This design was run with modified .lib files in place of the original ASAP7 PDK's. Gate delays, capacitances and power were changed (see the excerpt below), so these are not the results of the original ASAP7. The PDK's .lef, .gds and wire RC files are unchanged.

--- src/rtl/uart_tx_feeder_pkg.sv ---
// Shared types for the UartTx feeder: launcher FSM states and the UART byte width.
package uart_tx_feeder_pkg;

  localparam int UART_DATA_WIDTH = 8;

  typedef enum logic [1:0] {
    ST_IDLE      = 2'd0,
    ST_LAUNCH    = 2'd1,
    ST_WAIT_BUSY = 2'd2,
    ST_SENDING   = 2'd3
  } tx_state_e;

endpackage

--- src/rtl/uart_tx_feeder_sync_fifo.sv ---
// Single-clock FIFO with an explicit level counter so full and empty stay distinct
// when the wrapping pointers coincide. Flush overrides any same-cycle push or pop.
module uart_tx_feeder_sync_fifo #(
  parameter int DATA_WIDTH = 8,
  parameter int DEPTH_LOG2 = 4
) (
  input  logic                  clock_i,
  input  logic                  reset_n_i,
  input  logic                  flush_i,
  input  logic                  push_i,
  input  logic [DATA_WIDTH-1:0] push_data_i,
  input  logic                  pop_i,
  output logic [DATA_WIDTH-1:0] pop_data_o,
  output logic                  full_o,
  output logic                  empty_o,
  output logic [DEPTH_LOG2:0]   level_o
);

  localparam int DEPTH = 2 ** DEPTH_LOG2;
  localparam logic [DEPTH_LOG2:0] FULL_LEVEL = (DEPTH_LOG2 + 1)'(DEPTH);

  logic [DATA_WIDTH-1:0] mem_q [DEPTH];
  logic [DEPTH_LOG2-1:0] wr_ptr_q, wr_ptr_d;
  logic [DEPTH_LOG2-1:0] rd_ptr_q, rd_ptr_d;
  logic [DEPTH_LOG2:0]   level_q, level_d;
  logic                  push_en;
  logic                  pop_en;

  assign full_o     = (level_q == FULL_LEVEL);
  assign empty_o    = (level_q == '0);
  assign level_o    = level_q;
  assign pop_data_o = mem_q[rd_ptr_q];

  assign push_en = push_i & ~full_o & ~flush_i;
  assign pop_en  = pop_i & ~empty_o & ~flush_i;

  always_comb begin
    wr_ptr_d = wr_ptr_q;
    rd_ptr_d = rd_ptr_q;
    level_d  = level_q;
    if (flush_i) begin
      wr_ptr_d = '0;
      rd_ptr_d = '0;
      level_d  = '0;
    end else begin
      if (push_en) wr_ptr_d = wr_ptr_q + 1'b1;
      if (pop_en)  rd_ptr_d = rd_ptr_q + 1'b1;
      case ({push_en, pop_en})
        2'b10:   level_d = level_q + 1'b1;
        2'b01:   level_d = level_q - 1'b1;
        default: level_d = level_q;
      endcase
    end
  end

  always_ff @(posedge clock_i or negedge reset_n_i) begin
    if (!reset_n_i) begin
      wr_ptr_q <= '0;
      rd_ptr_q <= '0;
      level_q  <= '0;
    end else begin
      wr_ptr_q <= wr_ptr_d;
      rd_ptr_q <= rd_ptr_d;
      level_q  <= level_d;
    end
  end

  // Storage carries data only, so it is left out of reset.
  always_ff @(posedge clock_i) begin
    if (push_en) mem_q[wr_ptr_q] <= push_data_i;
  end

endmodule

--- src/rtl/uart_tx_feeder.sv ---
// Buffered host-side writer for UartTx: queues bytes, launches one write pulse per frame
// and paces on tx_busy_i, flagging dropped bytes and transmitters that never go busy.
module uart_tx_feeder
  import uart_tx_feeder_pkg::*;
#(
  parameter int DEPTH_LOG2   = 4,
  parameter int BUSY_TIMEOUT = 15
) (
  input  logic                       clock_i,
  input  logic                       reset_n_i,
  input  logic                       flush_i,
  input  logic [UART_DATA_WIDTH-1:0] data_i,
  input  logic                       valid_i,
  output logic                       ready_o,
  output logic [DEPTH_LOG2:0]        level_o,
  output logic                       empty_o,
  output logic                       overflow_o,
  output logic                       timeout_o,
  output logic                       tx_write_o,
  output logic [UART_DATA_WIDTH-1:0] tx_data_o,
  input  logic                       tx_busy_i
);

  localparam int TIMER_W = $clog2(BUSY_TIMEOUT + 1);
  localparam logic [TIMER_W-1:0] TIMER_LIMIT = TIMER_W'(BUSY_TIMEOUT);

  tx_state_e                  state_q, state_d;
  logic [TIMER_W-1:0]         timer_q, timer_d;
  logic [TIMER_W-1:0]         timer_inc;
  logic                       overflow_q, overflow_d;
  logic                       timeout_q, timeout_d;
  logic [UART_DATA_WIDTH-1:0] tx_data_q, tx_data_d;

  logic                       fifo_push;
  logic                       fifo_pop;
  logic                       fifo_full;
  logic                       fifo_empty;
  logic [UART_DATA_WIDTH-1:0] fifo_head;

  assign fifo_push = valid_i & ~fifo_full;

  uart_tx_feeder_sync_fifo #(
    .DATA_WIDTH (UART_DATA_WIDTH),
    .DEPTH_LOG2 (DEPTH_LOG2)
  ) u_fifo (
    .clock_i     (clock_i),
    .reset_n_i   (reset_n_i),
    .flush_i     (flush_i),
    .push_i      (fifo_push),
    .push_data_i (data_i),
    .pop_i       (fifo_pop),
    .pop_data_o  (fifo_head),
    .full_o      (fifo_full),
    .empty_o     (fifo_empty),
    .level_o     (level_o)
  );

  assign timer_inc = timer_q + 1'b1;

  always_comb begin
    state_d    = state_q;
    timer_d    = timer_q;
    tx_data_d  = tx_data_q;
    fifo_pop   = 1'b0;
    timeout_d  = timeout_q;
    overflow_d = overflow_q | (valid_i & fifo_full);

    case (state_q)
      ST_IDLE: begin
        // A busy transmitter here is a foreign or residual frame: wait it out.
        if (!fifo_empty && !tx_busy_i && !flush_i) begin
          fifo_pop  = 1'b1;
          tx_data_d = fifo_head;
          state_d   = ST_LAUNCH;
        end
      end
      ST_LAUNCH: begin
        timer_d = '0;
        state_d = ST_WAIT_BUSY;
      end
      ST_WAIT_BUSY: begin
        if (tx_busy_i) begin
          state_d = ST_SENDING;
        end else begin
          timer_d = timer_inc;
          // The byte is abandoned, not retried, so the queue keeps draining.
          if (timer_inc == TIMER_LIMIT) begin
            timeout_d = 1'b1;
            state_d   = ST_IDLE;
          end
        end
      end
      ST_SENDING: begin
        if (!tx_busy_i) state_d = ST_IDLE;
      end
      default: state_d = ST_IDLE;
    endcase

    if (flush_i) begin
      overflow_d = 1'b0;
      timeout_d  = 1'b0;
    end
  end

  always_ff @(posedge clock_i or negedge reset_n_i) begin
    if (!reset_n_i) begin
      state_q    <= ST_IDLE;
      timer_q    <= '0;
      overflow_q <= 1'b0;
      timeout_q  <= 1'b0;
      tx_data_q  <= '0;
    end else begin
      state_q    <= state_d;
      timer_q    <= timer_d;
      overflow_q <= overflow_d;
      timeout_q  <= timeout_d;
      tx_data_q  <= tx_data_d;
    end
  end

  assign ready_o    = ~fifo_full;
  assign empty_o    = fifo_empty;
  assign overflow_o = overflow_q;
  assign timeout_o  = timeout_q;
  assign tx_write_o = (state_q == ST_LAUNCH);
  assign tx_data_o  = tx_data_q;

endmodule

--- config.mk ---
export PLATFORM = asap7
export DESIGN_NAME = uart_tx_feeder
export DESIGN_NICKNAME = d
export VERILOG_FILES = /design/src/rtl/uart_tx_feeder_pkg.sv /design/src/rtl/uart_tx_feeder_sync_fifo.sv /design/src/rtl/uart_tx_feeder.sv
export SDC_FILE = /design/constraint.sdc
export NUM_CORES = 1
export LEC_CHECK = 0
export BUFFER_PORTS_ARGS = -buffer_cell BUFx4_ASAP7_75t_R
export CAP_MARGIN = 5
export CORE_MARGIN = 1.5
export CORE_UTILIZATION = 55
export CORNER = TC
export CTS_CLUSTER_DIAMETER = 8
export DETAILED_ROUTE_END_ITERATION = 12
export GPL_TIMING_DRIVEN = 1
export PLACE_DENSITY = 0.74
export SYNTH_ARGS = -nofsm -noshare
export SYNTH_HDL_FRONTEND = slang
export SYNTH_HIERARCHICAL = 1
export SYNTH_MINIMUM_KEEP_SIZE = 0
export SYNTH_SLANG_ARGS = --single-unit
export TC_NLDM_LIB_FILES = /design/modified/asap7sc7p5t_AO_RVT_TT_nldm_211120.lib /design/modified/asap7sc7p5t_INVBUF_RVT_TT_nldm_220122.lib /design/modified/asap7sc7p5t_OA_RVT_TT_nldm_211120.lib /design/modified/asap7sc7p5t_SIMPLE_RVT_TT_nldm_211120.lib /design/modified/asap7sc7p5t_SEQ_RVT_TT_nldm_220123.lib
--- constraint.sdc ---
# times in ps, capacitances in fF
create_clock -name clock_i -period 430 [get_ports clock_i]
set_input_delay 43 -clock clock_i [delete_from_list [all_inputs] [get_ports clock_i]]
set_output_delay 43 -clock clock_i [all_outputs]
set_load 1 [all_outputs]
--- asap7_excerpts/config.mk ---
# Excerpt of asap7/config.mk
# A value set with ?= is a default, which the design's own settings replace.
export DONT_USE_CELLS          = *x1p*_ASAP7* *xp*_ASAP7*
export DONT_USE_CELLS          += SDF* ICG*
export PLACE_DENSITY ?= 0.60
export MIN_ROUTING_LAYER       ?= M2
export MIN_CLK_ROUTING_LAYER   ?= M4
export MAX_ROUTING_LAYER       ?= M7
--- asap7_excerpts/tech.lef ---
# Excerpt of asap7/lef/asap7_tech_1x_201209.lef
LAYER M1
  TYPE ROUTING ;
  DIRECTION VERTICAL ;
  PITCH 0.036 ;
  WIDTH 0.018 ;
END M1
LAYER M2
  TYPE ROUTING ;
  DIRECTION HORIZONTAL ;
  WIDTH 0.018 ;
  PITCH 0.045 0.036 ;
END M2
LAYER M3
  TYPE ROUTING ;
  DIRECTION VERTICAL ;
  PITCH 0.036 ;
  WIDTH 0.018 ;
END M3
LAYER M4
  TYPE ROUTING ;
  DIRECTION HORIZONTAL ;
  PITCH 0.048 ;
  WIDTH 0.024 ;
END M4
LAYER M5
  TYPE ROUTING ;
  DIRECTION VERTICAL ;
  PITCH 0.048 ;
  WIDTH 0.024 ;
END M5
LAYER M6
  TYPE ROUTING ;
  DIRECTION HORIZONTAL ;
  PITCH 0.064 ;
  WIDTH 0.032 ;
END M6
LAYER M7
  TYPE ROUTING ;
  DIRECTION VERTICAL ;
  PITCH 0.064 ;
  WIDTH 0.032 ;
  TYPE ROUTING ;
  DIRECTION VERTICAL ;
END M7
# Excerpt of asap7/lef/asap7sc7p5t_28_R_1x_220121a.lef
SITE asap7sc7p5t
  CLASS CORE ;
  SIZE 0.054 BY 0.270 ;
END asap7sc7p5t
--- asap7_excerpts/setRC.tcl ---
# Excerpt of asap7/setRC.tcl
# Resistance in kohm and capacitance in fF, per um of wire. Final timing uses extracted values instead.
set_layer_rc -layer M2 -resistance 4.62311E-02 -capacitance 1.84542E-01
set_layer_rc -layer M3 -resistance 3.63251E-02 -capacitance 1.53955E-01
set_layer_rc -layer M4 -resistance 2.03083E-02 -capacitance 1.89434E-01
set_layer_rc -layer M5 -resistance 1.93005E-02 -capacitance 1.71593E-01
set_layer_rc -layer M6 -resistance 1.18619E-02 -capacitance 1.76146E-01
set_layer_rc -layer M7 -resistance 1.25311E-02 -capacitance 1.47030E-01
set_wire_rc -signal -resistance 3.23151E-02 -capacitance 1.73323E-01
set_wire_rc -clock -resistance 5.13971E-02 -capacitance 1.44549E-01
--- asap7_excerpts/modified/cells.lib ---
/* Modified .lib (not the original ASAP7 values) */
/* Excerpt of the modified library that the flow read. It holds, for a selection of cell families,
   the type with the most total area after synthesis of run 1. Some cells of the worst setup path
   after synthesis of run 1 are included. Some of that path's arcs have their delay table, with only
   the index points near the path's slews and loads. Of an arc's conditions, only those that set its
   delay on the path are kept. Further tables are examples, with their first few index points only.
   All files have the units and conditions of the first. Everything else is left out. */
/* /design/modified/asap7sc7p5t_AO_RVT_TT_nldm_211120.lib (modified) */
library (asap7sc7p5t_AO_RVT_TT_nldm_211120) {
  delay_model : table_lookup;
  capacitive_load_unit (1,ff);
  leakage_power_unit : "1pW";
  time_unit : "1ps";
  voltage_unit : "1V";
  nom_voltage : 0.7;
  lu_table_template (delay_template_7x7_x1) {
    variable_1 : input_net_transition;
    variable_2 : total_output_net_capacitance;
  }
  power_lut_template (power_template_7x7_x1) {
    variable_1 : input_transition_time;
    variable_2 : total_output_net_capacitance;
  }
  cell (AO21x1_ASAP7_75t_R) {
    area : 0.08748;
    leakage_power () {
      value : 98.2797;
    }
    pin (Y) {
      direction : output;
      function : "(A1 * A2) + (B)";
      timing () {
        related_pin : "A1";
        timing_sense : positive_unate;
        timing_type : combinational;
        cell_rise (delay_template_7x7_x1) {
          index_1 ("5, 10, 20");
          index_2 ("0.72, 1.44");
          values ( \
            "17.3334, 20.7354", \
            "18.4851, 21.8855", \
            "20.6007, 24.0048" \
          );
        }
      }
      internal_power () {
        related_pin : "B";
        when : "(!A1 * !A2)";
        rise_power (power_template_7x7_x1) {
          index_1 ("5, 10, 20");
          index_2 ("0.72, 1.44, 2.88");
          values ( \
            "0.068729, 0.0714857, 0.0737426", \
            "0.0659002, 0.0685012, 0.070841", \
            "0.0631285, 0.0653206, 0.0682734" \
          );
        }
      }
    }
    pin (A1) {
      direction : input;
      capacitance : 0.478181;
      rise_capacitance : 0.478181;
      fall_capacitance : 0.470832;
    }
    pin (A2) {
      direction : input;
      capacitance : 0.490217;
      rise_capacitance : 0.490217;
      fall_capacitance : 0.489865;
    }
    pin (B) {
      direction : input;
      capacitance : 0.490834;
      rise_capacitance : 0.485479;
      fall_capacitance : 0.490834;
    }
  }
}
/* /design/modified/asap7sc7p5t_INVBUF_RVT_TT_nldm_220122.lib (modified) */
library (asap7sc7p5t_INVBUF_RVT_TT_nldm_211120) {
  lu_table_template (delay_template_7x7_x1) {
    variable_1 : input_net_transition;
    variable_2 : total_output_net_capacitance;
  }
  cell (BUFx6f_ASAP7_75t_R) {
    area : 0.1458;
    leakage_power () {
      value : 343.788;
    }
    pin (Y) {
      direction : output;
      function : "A";
      timing () {
        related_pin : "A";
        timing_sense : positive_unate;
        timing_type : combinational;
        cell_fall (delay_template_7x7_x1) {
          index_1 ("10, 20");
          index_2 ("5.76, 11.52, 23.04");
          values ( \
            "21.1324, 25.1258, 32.2506", \
            "24.8876, 28.8815, 35.9893" \
          );
        }
      }
    }
    pin (A) {
      direction : input;
      capacitance : 1.11867;
      rise_capacitance : 1.11757;
      fall_capacitance : 1.11867;
    }
  }
  cell (INVx1_ASAP7_75t_R) {
    area : 0.04374;
    leakage_power () {
      value : 31.2069;
    }
    pin (Y) {
      direction : output;
      function : "!A";
      timing () {
        related_pin : "A";
        timing_sense : negative_unate;
        timing_type : combinational;
        cell_fall (delay_template_7x7_x1) {
          index_1 ("10, 20, 40, 80");
          index_2 ("0.72, 1.44, 2.88");
          values ( \
            "7.94441, 10.4644, 15.2819", \
            "10.4093, 13.7755, 18.9538", \
            "13.6671, 18.3573, 25.3207", \
            "17.8782, 24.4294, 34.1925" \
          );
        }
      }
    }
    pin (A) {
      direction : input;
      capacitance : 0.51454;
      rise_capacitance : 0.51454;
      fall_capacitance : 0.514307;
    }
  }
}
/* /design/modified/asap7sc7p5t_OA_RVT_TT_nldm_211120.lib (modified) */
library (asap7sc7p5t_OA_RVT_TT_nldm_211120) {
  lu_table_template (delay_template_7x7_x1) {
    variable_1 : input_net_transition;
    variable_2 : total_output_net_capacitance;
  }
  cell (OA21x2_ASAP7_75t_R) {
    area : 0.10206;
    leakage_power () {
      value : 112.028;
    }
    pin (Y) {
      direction : output;
      function : "(A1 * B) + (A2 * B)";
      timing () {
        related_pin : "B";
        timing_sense : positive_unate;
        timing_type : combinational;
        when : "(A1 * !A2)";
        cell_fall (delay_template_7x7_x1) {
          index_1 ("20, 40, 80, 160");
          index_2 ("1.44, 2.88, 5.76");
          values ( \
            "24.0921, 27.3158, 32.9024", \
            "30.6661, 34.0123, 39.6979", \
            "39.732, 43.3334, 49.2526", \
            "52.0412, 56.0714, 62.3947" \
          );
        }
      }
    }
    pin (A1) {
      direction : input;
      capacitance : 0.427107;
      rise_capacitance : 0.421302;
      fall_capacitance : 0.427107;
    }
    pin (A2) {
      direction : input;
      capacitance : 0.450366;
      rise_capacitance : 0.449621;
      fall_capacitance : 0.450366;
    }
    pin (B) {
      direction : input;
      capacitance : 0.440944;
      rise_capacitance : 0.440944;
      fall_capacitance : 0.435135;
    }
  }
}
/* /design/modified/asap7sc7p5t_SIMPLE_RVT_TT_nldm_211120.lib (modified) */
library (asap7sc7p5t_SIMPLE_RVT_TT_nldm_211120) {
  lu_table_template (delay_template_7x7_x1) {
    variable_1 : input_net_transition;
    variable_2 : total_output_net_capacitance;
  }
  power_lut_template (power_template_7x7_x1) {
    variable_1 : input_transition_time;
    variable_2 : total_output_net_capacitance;
  }
  cell (AND5x2_ASAP7_75t_R) {
    area : 0.2916;
    leakage_power () {
      value : 105.132;
    }
    pin (Y) {
      direction : output;
      function : "(A * B * C * D * E)";
      timing () {
        related_pin : "E";
        timing_sense : positive_unate;
        timing_type : combinational;
        cell_fall (delay_template_7x7_x1) {
          index_1 ("20, 40");
          index_2 ("5.76, 11.52");
          values ( \
            "28.558, 35.5807", \
            "33.8501, 40.9267" \
          );
        }
      }
    }
    pin (A) {
      direction : input;
      capacitance : 0.997415;
      rise_capacitance : 0.99156;
      fall_capacitance : 0.997415;
    }
    pin (B) {
      direction : input;
      capacitance : 0.948971;
      rise_capacitance : 0.948971;
      fall_capacitance : 0.914831;
    }
    pin (C) {
      direction : input;
      capacitance : 0.977818;
      rise_capacitance : 0.977818;
      fall_capacitance : 0.94302;
    }
    pin (D) {
      direction : input;
      capacitance : 0.947618;
      rise_capacitance : 0.947618;
      fall_capacitance : 0.90668;
    }
    pin (E) {
      direction : input;
      capacitance : 0.934934;
      rise_capacitance : 0.934934;
      fall_capacitance : 0.895598;
    }
  }
  cell (FAx1_ASAP7_75t_R) {
    area : 0.20412;
    leakage_power () {
      value : 137.923;
    }
    pin (CON) {
      direction : output;
      function : "(!A * !B) + (!A * !CI) + (!B * !CI)";
      timing () {
        related_pin : "CI";
        timing_sense : negative_unate;
        timing_type : combinational;
        when : "(A * !B)";
        cell_fall (delay_template_7x7_x1) {
          index_1 ("40, 80");
          index_2 ("0.72, 1.44, 2.88");
          values ( \
            "19.5533, 23.7431, 30.531", \
            "25.5413, 30.9987, 40.0429" \
          );
        }
      }
    }
    pin (SN) {
      direction : output;
      function : "(A * B * !CI) + (A * !B * CI) + (!A * B * CI) + (!A * !B * !CI)";
    }
    pin (A) {
      direction : input;
      capacitance : 1.27887;
      rise_capacitance : 1.2763;
      fall_capacitance : 1.27887;
    }
    pin (B) {
      direction : input;
      capacitance : 1.3977;
      rise_capacitance : 1.3971;
      fall_capacitance : 1.3977;
    }
    pin (CI) {
      direction : input;
      capacitance : 1.04612;
      rise_capacitance : 1.04461;
      fall_capacitance : 1.04612;
    }
  }
  cell (NAND2x1_ASAP7_75t_R) {
    area : 0.08748;
    leakage_power () {
      value : 59.3031;
    }
    pin (Y) {
      direction : output;
      function : "(!A) + (!B)";
      timing () {
        related_pin : "A";
        timing_sense : negative_unate;
        timing_type : combinational;
        cell_rise (delay_template_7x7_x1) {
          index_1 ("5, 10, 20");
          index_2 ("0.72, 1.44, 2.88");
          values ( \
            "7.36774, 9.47232, 13.5772", \
            "8.58567, 10.7593, 14.8505", \
            "11.183, 13.3157, 17.4576" \
          );
        }
      }
      internal_power () {
        related_pin : "B";
        rise_power (power_template_7x7_x1) {
          index_1 ("5, 10, 20");
          index_2 ("0.72, 1.44, 2.88");
          values ( \
            "0.209407, 0.217737, 0.224483", \
            "0.201168, 0.207695, 0.215244", \
            "0.193019, 0.197985, 0.205507" \
          );
        }
      }
    }
    pin (A) {
      direction : input;
      capacitance : 0.792146;
      rise_capacitance : 0.792146;
      fall_capacitance : 0.763177;
    }
    pin (B) {
      direction : input;
      capacitance : 0.792265;
      rise_capacitance : 0.791074;
      fall_capacitance : 0.792265;
    }
  }
  cell (NOR2x1_ASAP7_75t_R) {
    area : 0.08748;
    leakage_power () {
      value : 66.4709;
    }
    pin (Y) {
      direction : output;
      function : "(!A * !B)";
      timing () {
        related_pin : "B";
        timing_sense : negative_unate;
        timing_type : combinational;
        cell_rise (delay_template_7x7_x1) {
          index_1 ("10, 20");
          index_2 ("1.44, 2.88");
          values ( \
            "10.9473, 15.8003", \
            "13.6097, 18.5958" \
          );
        }
      }
    }
    pin (A) {
      direction : input;
      capacitance : 0.771047;
      rise_capacitance : 0.742082;
      fall_capacitance : 0.771047;
    }
    pin (B) {
      direction : input;
      capacitance : 0.783229;
      rise_capacitance : 0.783229;
      fall_capacitance : 0.781327;
    }
  }
  cell (OR3x1_ASAP7_75t_R) {
    area : 0.08748;
    leakage_power () {
      value : 52.3568;
    }
    pin (Y) {
      direction : output;
      function : "(A) + (B) + (C)";
      timing () {
        related_pin : "B";
        timing_sense : positive_unate;
        timing_type : combinational;
        cell_fall (delay_template_7x7_x1) {
          index_1 ("10, 20");
          index_2 ("0.72, 1.44");
          values ( \
            "23.7136, 26.6896", \
            "25.7019, 28.6792" \
          );
        }
      }
    }
    pin (A) {
      direction : input;
      capacitance : 0.419971;
      rise_capacitance : 0.419971;
      fall_capacitance : 0.418483;
    }
    pin (B) {
      direction : input;
      capacitance : 0.392674;
      rise_capacitance : 0.384638;
      fall_capacitance : 0.392674;
    }
    pin (C) {
      direction : input;
      capacitance : 0.392877;
      rise_capacitance : 0.384091;
      fall_capacitance : 0.392877;
    }
  }
  cell (TIEHIx1_ASAP7_75t_R) {
    area : 0.04374;
    leakage_power () {
      value : 0.710235;
    }
    pin (H) {
      direction : output;
      function : "1";
    }
  }
  cell (XNOR2x2_ASAP7_75t_R) {
    area : 0.16038;
    leakage_power () {
      value : 149.018;
    }
    pin (Y) {
      direction : output;
      function : "(A * B) + (!A * !B)";
      timing () {
        related_pin : "A";
        timing_sense : positive_unate;
        timing_type : combinational;
        when : "B";
        cell_rise (delay_template_7x7_x1) {
          index_1 ("5, 10");
          index_2 ("1.44, 2.88, 5.76");
          values ( \
            "24.5785, 28.7265, 35.8499", \
            "25.8744, 30.0219, 37.1467" \
          );
        }
      }
    }
    pin (A) {
      direction : input;
      capacitance : 0.778124;
      rise_capacitance : 0.774714;
      fall_capacitance : 0.778124;
    }
    pin (B) {
      direction : input;
      capacitance : 0.752278;
      rise_capacitance : 0.752278;
      fall_capacitance : 0.668616;
    }
  }
}
/* /design/modified/asap7sc7p5t_SEQ_RVT_TT_nldm_220123.lib (modified) */
library (asap7sc7p5t_SEQ_RVT_TT_nldm_220123) {
  lu_table_template (delay_template_7x7) {
    variable_1 : input_net_transition;
    variable_2 : total_output_net_capacitance;
  }
  power_lut_template (passive_power_template_7x1) {
    variable_1 : input_transition_time;
  }
  cell (DFFASRHQNx1_ASAP7_75t_R) {
    area : 0.37908;
    pin (QN) {
      direction : output;
      function : "IQN";
      timing () {
        related_pin : "CLK";
        timing_sense : non_unate;
        timing_type : rising_edge;
        cell_fall (delay_template_7x7) {
          index_1 ("5, 10");
          index_2 ("2.88, 5.76");
          values ( \
            "51.7564, 62.0969", \
            "53.088, 63.4284" \
          );
        }
      }
    }
    pin (CLK) {
      direction : input;
      capacitance : 0.41198;
      rise_capacitance : 0.41198;
      fall_capacitance : 0.410375;
    }
    pin (D) {
      direction : input;
      capacitance : 0.499894;
      rise_capacitance : 0.499894;
      fall_capacitance : 0.497292;
    }
    pin (RESETN) {
      direction : input;
      capacitance : 0.658413;
      rise_capacitance : 0.658413;
      fall_capacitance : 0.656218;
    }
    pin (SETN) {
      direction : input;
      capacitance : 0.960711;
      rise_capacitance : 0.958744;
      fall_capacitance : 0.960711;
    }
    ff (IQN,IQNN) {
      clear : "!SETN";
      clocked_on : "CLK";
      next_state : "!D";
      preset : "!RESETN";
    }
  }
  cell (DFFHQNx1_ASAP7_75t_R) {
    area : 0.2916;
    leakage_power () {
      value : 149.329;
    }
    pin (QN) {
      direction : output;
      function : "IQN";
    }
    pin (CLK) {
      direction : input;
      capacitance : 0.422515;
      rise_capacitance : 0.422276;
      fall_capacitance : 0.422515;
      internal_power () {
        when : "(!D * !QN)";
        fall_power (passive_power_template_7x1) {
          index_1 ("5, 10, 20");
          values ( \
            "0.614006, 0.610333, 0.604021" \
          );
        }
      }
    }
    pin (D) {
      direction : input;
      capacitance : 0.497352;
      rise_capacitance : 0.497352;
      fall_capacitance : 0.494578;
    }
    ff (IQN,IQNN) {
      clocked_on : "CLK";
      next_state : "!D";
    }
  }
}
The following results are with the modified .lib, not the original.
# Use of the excerpt's cells after synthesis of run 1
[synth_cell_usage] lib_cell="DFFHQNx1" n=128 area_um2=37.325
[synth_cell_usage] lib_cell="DFFASRHQNx1" n=29 area_um2=10.993
[synth_cell_usage] lib_cell="NAND2x1" n=125 area_um2=10.935
[synth_cell_usage] lib_cell="AO21x1" n=98 area_um2=8.573
[synth_cell_usage] lib_cell="OA21x2" n=76 area_um2=7.757
[synth_cell_usage] lib_cell="NOR2x1" n=70 area_um2=6.124
[synth_cell_usage] lib_cell="INVx1" n=86 area_um2=3.762
[synth_cell_usage] lib_cell="BUFx6f" n=19 area_um2=2.770
[synth_cell_usage] lib_cell="OR3x1" n=29 area_um2=2.537
[synth_cell_usage] lib_cell="AND5x2" n=7 area_um2=2.041
[synth_cell_usage] lib_cell="FAx1" n=2 area_um2=0.408
[synth_cell_usage] lib_cell="XNOR2x2" n=2 area_um2=0.321
[synth_cell_usage] lib_cell="TIEHIx1" n=2 area_um2=0.087
[synth_cell_usage] lib_cell="types not in the excerpt (24)" n=207 area_um2=21.126
[synth_cell_usage] lib_cell="all cells" n=880 area_um2=114.759

# Cell delays on the worst setup path before layout of run 1
# Ideal clock, no wire load.
[synth_launch] kind="register -> register" launch_clock_arrival_ps=0.0
[synth_path_arcs] lib_cell="DFFASRHQNx1" pins="CLK to QN" edges="rise to fall" input_slew_ps=0.0 fanout=5 load_cap_fF=4.09 cell_delay_ps=54.8
[synth_path_arcs] lib_cell="AND5x2" pins="E to Y" edges="fall to fall" input_slew_ps=35.3 fanout=3 load_cap_fF=1.75 cell_delay_ps=27.7
[synth_path_arcs] lib_cell="OR5x1" pins="E to Y" edges="fall to fall" input_slew_ps=8.4 fanout=1 load_cap_fF=1.12 cell_delay_ps=40.4
[synth_path_arcs] lib_cell="BUFx6f" pins="A to Y" edges="fall to fall" input_slew_ps=15.9 fanout=9 load_cap_fF=6.94 cell_delay_ps=24.2
[synth_path_arcs] lib_cell="INVx6" pins="A to Y" edges="fall to rise" input_slew_ps=13.4 fanout=11 load_cap_fF=5.63 cell_delay_ps=10.8
[synth_path_arcs] lib_cell="INVx1" pins="A to Y" edges="rise to fall" input_slew_ps=12.4 fanout=3 load_cap_fF=1.80 cell_delay_ps=12.5
[synth_path_arcs] lib_cell="OR3x1" pins="B to Y" edges="fall to fall" input_slew_ps=15.4 fanout=1 load_cap_fF=1.12 cell_delay_ps=26.4
[synth_path_arcs] lib_cell="BUFx6f" pins="A to Y" edges="fall to fall" input_slew_ps=12.2 fanout=10 load_cap_fF=5.85 cell_delay_ps=22.0
[synth_path_arcs] lib_cell="NOR2x1" pins="B to Y" edges="fall to rise" input_slew_ps=12.0 fanout=2 load_cap_fF=1.91 cell_delay_ps=13.1
[synth_path_arcs] lib_cell="INVx1" pins="A to Y" edges="rise to fall" input_slew_ps=20.5 fanout=1 load_cap_fF=1.05 cell_delay_ps=12.0
[synth_path_arcs] lib_cell="FAx1" pins="CI to CON" edges="fall to rise" input_slew_ps=12.7 fanout=3 load_cap_fF=1.92 cell_delay_ps=24.4
[synth_path_arcs] lib_cell="FAx1" pins="CI to CON" edges="rise to fall" input_slew_ps=44.2 fanout=4 load_cap_fF=2.83 cell_delay_ps=31.3
[synth_path_arcs] lib_cell="OA21x2" pins="B to Y" edges="fall to fall" input_slew_ps=41.5 fanout=1 load_cap_fF=0.82 cell_delay_ps=29.6
[synth_path_arcs] lib_cell="OA31x2" pins="A3 to Y" edges="fall to fall" input_slew_ps=10.4 fanout=1 load_cap_fF=0.43 cell_delay_ps=24.4
[synth_path_arcs] lib_cell="OA21x2" pins="A1 to Y" edges="fall to fall" input_slew_ps=10.7 fanout=1 load_cap_fF=0.50 cell_delay_ps=24.9
[synth_capture] arrival_time_ps=378.4 t_required_ps=423.5 setup_slack_ps=45.0

The following results are with the modified .lib, not the original.
==> results.yml, run 1 <==
run_status:
  status: "finished clean"
detailed_routing:
  routed_via_density: 7.18
  dr_total_vias: 7393
  drtIter0Drc: 269
  drtAntennaViolNets: 0
  wirelength_mm: 1.99
  wl_per_cell_um: 1.94
  drt-pass1-iter-count: 4
  route.detailed.drc: 0
finish:
  area.growth.synth_to_final_pct: 7.70
  drive_gt1_share_pct: 29.3
  multi_input_area_um2: 55.5
  num-fill-cells: 1111
  antenna_cells: 0
  seqCellArea_um2: 48.3
  nNetsFinal: 926
power:
  power_switching_share_pct: 25.8
  pwr-share-seq_pct: 51.0
  p_int_mw: 0.826
  ir_worst_vdd_uv: 3050
  power.leakage_nw: 78.2
  power_switching_mw: 0.287
  clockPowerShare_pct: 29.7
  pwr-share-comb_pct: 19.4
  p_per_area_nw_per_um2: 9010
timing:
  rsz0062_at_grt: "false"
  slew_headroom_pct: 51.5
  period_share_pct: 92.4
  setup_slack_ps: 32.6
  fin_crit_ps: 397
  max_freq_mhz: 2520
  fin_worst_skew_ps: 8.06
  hold_viol_final: 0
  setup_viol: 0
  tns_ps: 0
  tightest_slew_ps: 155
  report.final.slew_viol_count: 0
cts:
  cts-resized-gates: 0
  htreeDepth: 4
  clock_latency_ps: 90
  numCtsBuffers: 17
  cts_tree: "done"
  ctsRootBufferMaster: "BUFx4"
  clockBufferDepth: 2
  clock-sinks: 157
  clkSlewWorstSetupHoldPaths_ps: 17
setup_path:
  slowest_stage: "DFFASRHQNx1"
  critPathKind: "reg2reg"
  worstPathCellList: "AND5x2 > OR5x1 > INVx6 > INVx1 > OR3x1 > NOR2x1 > INVx1 > FAx1 > FAx1 > OA21x2 > OA31x2 > OA21x2"
  worstPathMaxFanout: 11
  crit_path_start_kind: "flip-flop"
  crit_family: "simple AND/OR/NAND/NOR gates"
  critPathArrivalTime_ps: 482
  crit_buf_inv: 3
  endpoint_kind: "flip-flop"
  worstPathRequired_ps: 515
  slowest_delay_ps: 61
job:
  max-cap-violations: 0
synth:
  synth-simple-area-share_pct: 24.2
  synth_top_area_share_pct: 32.5
  yosysSeqAreaShare_pct: 42.1
  synth_xor_area_share_pct: 0.432
  yosys.area.top_type: "DFFHQNx1"
  synth.ff_latch_count: 157
  netlist_instances: 880
  yosysWarnings: 33
  async_flop_share_pct: 18.5
  synth_common_cells: "128 x DFFHQNx1, 125 x NAND2x1, 98 x AO21x1, 86 x INVx1, 76 x OA21x2"
  yosysMostFrequentCell: "DFFHQNx1"
  synth_comb_area_leader: "simple AND/OR/NAND/NOR gates"
  synthAdderAreaFrac_pct: 0.356
  synth_compound_area_share_pct: 23.4
  netlist_area_um2: 115
  netlist-cell-type-count: 37
  avgSynthCellArea_um2: 0.130
  synth_flop_cell: "DFFHQNx1"
  synth_area_leaders: "DFFHQNx1 33%, DFFASRHQNx1 9.6%, NAND2x1 9.5%"
place:
  dp_hpwl_mm: 1.31
  gp_congestion: 0.559
  port_buffers: 30
  post-place-ws_ps: 33.5
die:
  fp.dieH_um: 17.4
  start_util_pct: 55.6
  die_width_um: 17.4
  die_area_um2: 304
  rows: 53
  io_pins: 31
  core_um2: 206
global_route:
  grt_overflow: 0
  grt_pass1_vias: 6450
  grt_pass1_wl_mm: 3.18
  grt_max_degree: 84
  track_usage_pct: 8.06
hold_path:
  hold_path.class: "in2reg"
==> path summary, 6_finish.rpt <==
path,from,to,cells past startpoint,slack [ps]
hold reg to reg,overflow_o$_DFF_PN0_,overflow_o$_DFF_PN0_,1,46
min in group asynchronous,reset_n_i,tx_data_o[2]$_DFFE_PN0P_,3,20
hold / removal,flush_i,u_fifo/level_o[0]$_DFFE_PN0P_,4,8
setup reg to reg,u_fifo/level_o[0]$_DFFE_PN0P_,u_fifo/level_o[3]$_DFFE_PN0P_,12,33
max in group asynchronous,reset_n_i,u_fifo/level_o[1]$_DFFE_PN0P_,3,376
setup / recovery,u_fifo/level_o[0]$_DFFE_PN0P_,u_fifo/level_o[3]$_DFFE_PN0P_,12,33
==> worst register-to-register path, stage delays in order, from the launching register on <==
cell	delay, ps
DFFASRHQNx1	61
AND5x2	30
OR5x1	51
INVx6	17
INVx1	16
OR3x1	45
NOR2x1	22
INVx1	14
FAx1	27
FAx1	33
OA21x2	31
OA31x2	25
OA21x2	25
==> stage by stage <==
step / area, um2 / cells / utilization, % / power, mW / hold slack, ps
finish: 124 / 1030 / 59.9 / 1.11 / 7.87
global route: 124 / 1030 / 59.9 / 1.15 / 2.36
global placement: 116 / 983 / 56.3 / 0.794 / 46.5
CTS: 123 / 1021 / 59.6 / 1.12 / 0.570
detailed placement: 116 / 983 / 56.3 / 0.795 / 46.8
floorplan: 116 / 907 / - / 0.755 / 26.7
==> state kept, by name (all words and copies together), names as in the netlist <==
name and flops:
u_fifo/mem_q 128, tx_data_o 8, u_fifo/level_o 5, timer_q 4, u_fifo/rd_ptr_q 4, u_fifo/wr_ptr_q 4, state_q 2, overflow_o 1
timeout_o 1
==> final cells by class <==
cell class | count | share of cell area, %
clock buffer | 29 | 4.95
tap | 106 | 2.50
timing repair buffer | 50 | 3.76
tie | 29 | 1.03
inverter | 94 | 3.53
multi-input combinational | 562 | 44.9
sequential | 157 | 39.1
clock inverter | 3 | 0.189
==> layout by cell type (no fill, tap or decap), types with 17 or more instances in the layout <==
master	synthesis	routed
AND3x1	18	18
OA21x2	76	76
NOR2x1	70	70
DFFASRHQNx1	29	29
BUFx4	0	31
BUFx10	0	17
OR3x1	29	29
AO21x1	98	98
NAND2x1	125	125
DFFHQNx1	128	128
INVx1	86	86
TIEHIx1	2	29
OA211x2	58	58
==> power by group through the flow <==
stage / combinational (mW) / clock (mW) / sequential (mW)
6_report: 0.216 / 0.331 / 0.567
5_1_grt: 0.230 / 0.347 / 0.570
4_1_cts: 0.216 / 0.334 / 0.568
3_5_place_dp: 0.214 / 0 / 0.581
3_3_place_gp: 0.213 / 0 / 0.581
2_1_floorplan: 0.178 / 0 / 0.577
==> what timing repair did <==
action / 4_1_cts / 5_1_grt
setup endpoints to repair: 0 / 0
setup buffers: 0 / 0
hold buffers: 6 / 9
hold endpoints to repair: 34 / 21
==> metal layers <==
metal | global-route usage, % | vias to the layer above | wire length (um)
M5 | 2.07 | 0 | 36
M7 | 0 | - | 0
M2 | 19.6 | 4056 | 831
M4 | 2.02 | 36 | 163
M1 | - | 2953 | -
M3 | 15.6 | 348 | 962
M6 | 0 | 0 | 0
==> cell families (layout without fill, tap and decap cells) <==
group                    Yosys count  after routing
buffers and inverters            159            176
adder cells (fa/ha/maj)            2              2
AND/OR/NAND/NOR                  294            294
other                              2             29
AO/OA/AOI/OAI                    263            263
XOR/XNOR                           3              3
flip-flops                       157            157
Note: power is estimated with default switching activity, not from simulation.
==> run 2, diff against run 1 <==
==> constraint.sdc (replaced) <==
# times in ps, capacitances in fF
create_clock -name clock_i -period 410 [get_ports clock_i]
set_input_delay 41 -clock clock_i [delete_from_list [all_inputs] [get_ports clock_i]]
set_output_delay 41 -clock clock_i [all_outputs]
set_load 1 [all_outputs]
The following results are with the modified .lib, not the original.
==> results.yml, run 2 (synthesis gave the netlist of run 1 again) <==
finish:
  layout_common_cells: "128 x DFFHQNx1, 125 x NAND2x1, 98 x AO21x1"
  area.growth.synth_to_final_pct: 6.96
  drive_gt1_share_pct: 29.2
  final_common_cell: "DFFHQNx1"
  largest_reg_flops: 128
  antenna_cells: 0
  final_cells: 1028
  top_register: "u_fifo/mem_q"
  nNetsFinal: 924
  seqCellArea_um2: 48.3
  num-fill-cells: 1068
  multi_input_area_um2: 55.5
hold_path:
  hold_path.class: "in2reg"
  worstHoldStart: "data_i[6]"
setup_path:
  r2r-start: "u_fifo/level_o[0]$_DFFE_PN0P_"
  crit_path_start_kind: "flip-flop"
  crit_family: "simple AND/OR/NAND/NOR gates"
  critPathArrivalTime_ps: 456
  worstPathRequired_ps: 484
  endpoint_kind: "flip-flop"
  slowest_delay_ps: 61
  worstPathMaxFanout: 10
  critPathKind: "reg2reg"
  crit_buf_inv: 4
  worstPathCellList: "AND4x2 > NAND2x2 > INVx4 > INVx1 > AND2x2 > INVx2 > NOR2x1 > NOR2x1 > INVx1 > FAx1 > FAx1 > OA21x2 > OA31x2 > OA21x2"
  slowest_stage: "DFFASRHQNx1"
  reg2reg_slack_ps: 29
  critPathLaunch: "u_fifo/level_o[0]$_DFFE_PN0P_"
power:
  ir_worst_vdd_uv: 3090
  p_per_area_nw_per_um2: 9290
  power.leakage_nw: 77.3
detailed_routing:
  drtIter0Drc: 166
  drt-pass1-iter-count: 4
  drtAntennaViolNets: 0
  dr_total_vias: 7363
  wirelength_mm: 1.99
  route.detailed.drc: 0
  routed_via_density: 7.16
  wl_per_cell_um: 1.93
place:
  dp_hpwl_mm: 1.31
  gp_congestion: 0.574
  port_buffers: 30
  placedCellCount: 985
timing:
  tightest_slew_ps: 153
  tns_ps: 0
  rsz0062_at_grt: "false"
  fin_worst_skew_ps: 5.49
  hold_viol_final: 0
  fin_crit_ps: 381
  period_share_pct: 93.0
  slew_headroom_pct: 52.1
  max_freq_mhz: 2620
  setup_viol: 0
  report.final.slew_viol_count: 0
  holdWs_ps: 4.80
cts:
  cts_tree: "done"
  clockBufferDepth: 2
  holdBufCountCts: 7
  clkSlewWorstSetupHoldPaths_ps: 17
  cts-resized-gates: 0
  cts_setup_buffers: 0
  clock-sinks: 157
  htreeDepth: 4
  ctsRootBufferMaster: "BUFx4"
  numCtsBuffers: 17
  clock_latency_ps: 87
die:
  io_pins: 31
  die_area_um2: 304
  fp.dieH_um: 17.4
  rows: 53
  die_width_um: 17.4
  start_util_pct: 55.6
  core_um2: 206
global_route:
  grt_pass1_wl_mm: 3.20
  grt_overflow: 0
  grt_pass1_vias: 6508
  track_usage_pct: 8.08
  grt_max_degree: 85
run_status:
  status: "finished clean"
job:
  max-cap-violations: 0
==> run 2: final cells by class <==
class	instances	area share, %
Clock buffer	26	4.17
Clock inverter	6	0.416
Inverter	94	3.55
Multi-Input combinational cell	562	45.3
Sequential cell	157	39.4
Tap cell	106	2.52
Tie cell	29	1.03
Timing Repair Buffer	48	3.69
==> run 2: per-stage QoR <==
step                total power, mW  utilization [%]  instance area, um2  setup WS (ps)
finish                         1.14             59.5                 123           28.6
CTS                            1.14             59.4                 122           30.4
global placement              0.832             56.4                 116           35.9
floorplan                     0.792                -                 116           25.0
global route                   1.17             59.5                 123           14.7
detailed placement            0.834             56.4                 116           31.9
==> run 2: metal layers <==
| metal | routed length (um) | vias to the layer above | share of wire (%) | track usage, % |
|---|---|---|---|---|
| M4 | 154 | 27 | 7.8 | 2.07 |
| M6 | 0 | 0 | 0 | 0 |
| M5 | 25 | 0 | 1.3 | 1.53 |
| M3 | 951 | 353 | 48 | 16.0 |
| M2 | 854 | 4033 | 43 | 19.7 |
| M1 | - | 2950 | - | - |
| M7 | 0 | - | 0 | 0 |
==> run 2: path summary, 6_finish.rpt <==
check | endpoint | depth (start not counted)
max | u_fifo/level_o[3]$_DFFE_PN0P_ | 14
min | u_fifo/mem_q[10][6]$_DFFE_PP_ | 2
max reg2reg | u_fifo/level_o[3]$_DFFE_PN0P_ | 14
min reg2reg | u_fifo/mem_q[15][5]$_DFFE_PP_ | 2
max in group asynchronous | u_fifo/rd_ptr_q[1]$_DFFE_PN0P_ | 3
min in group asynchronous | tx_data_o[2]$_DFFE_PN0P_ | 3
==> run 2: where the power goes <==
group          total (mW)  internal (mW)  leakage [nW]  switching (mW)
sequential          0.595          0.558          20.9          0.0372
combinational       0.226          0.123          49.7           0.103
clock               0.319          0.159          6.73           0.161
total                1.14          0.839          77.3           0.301
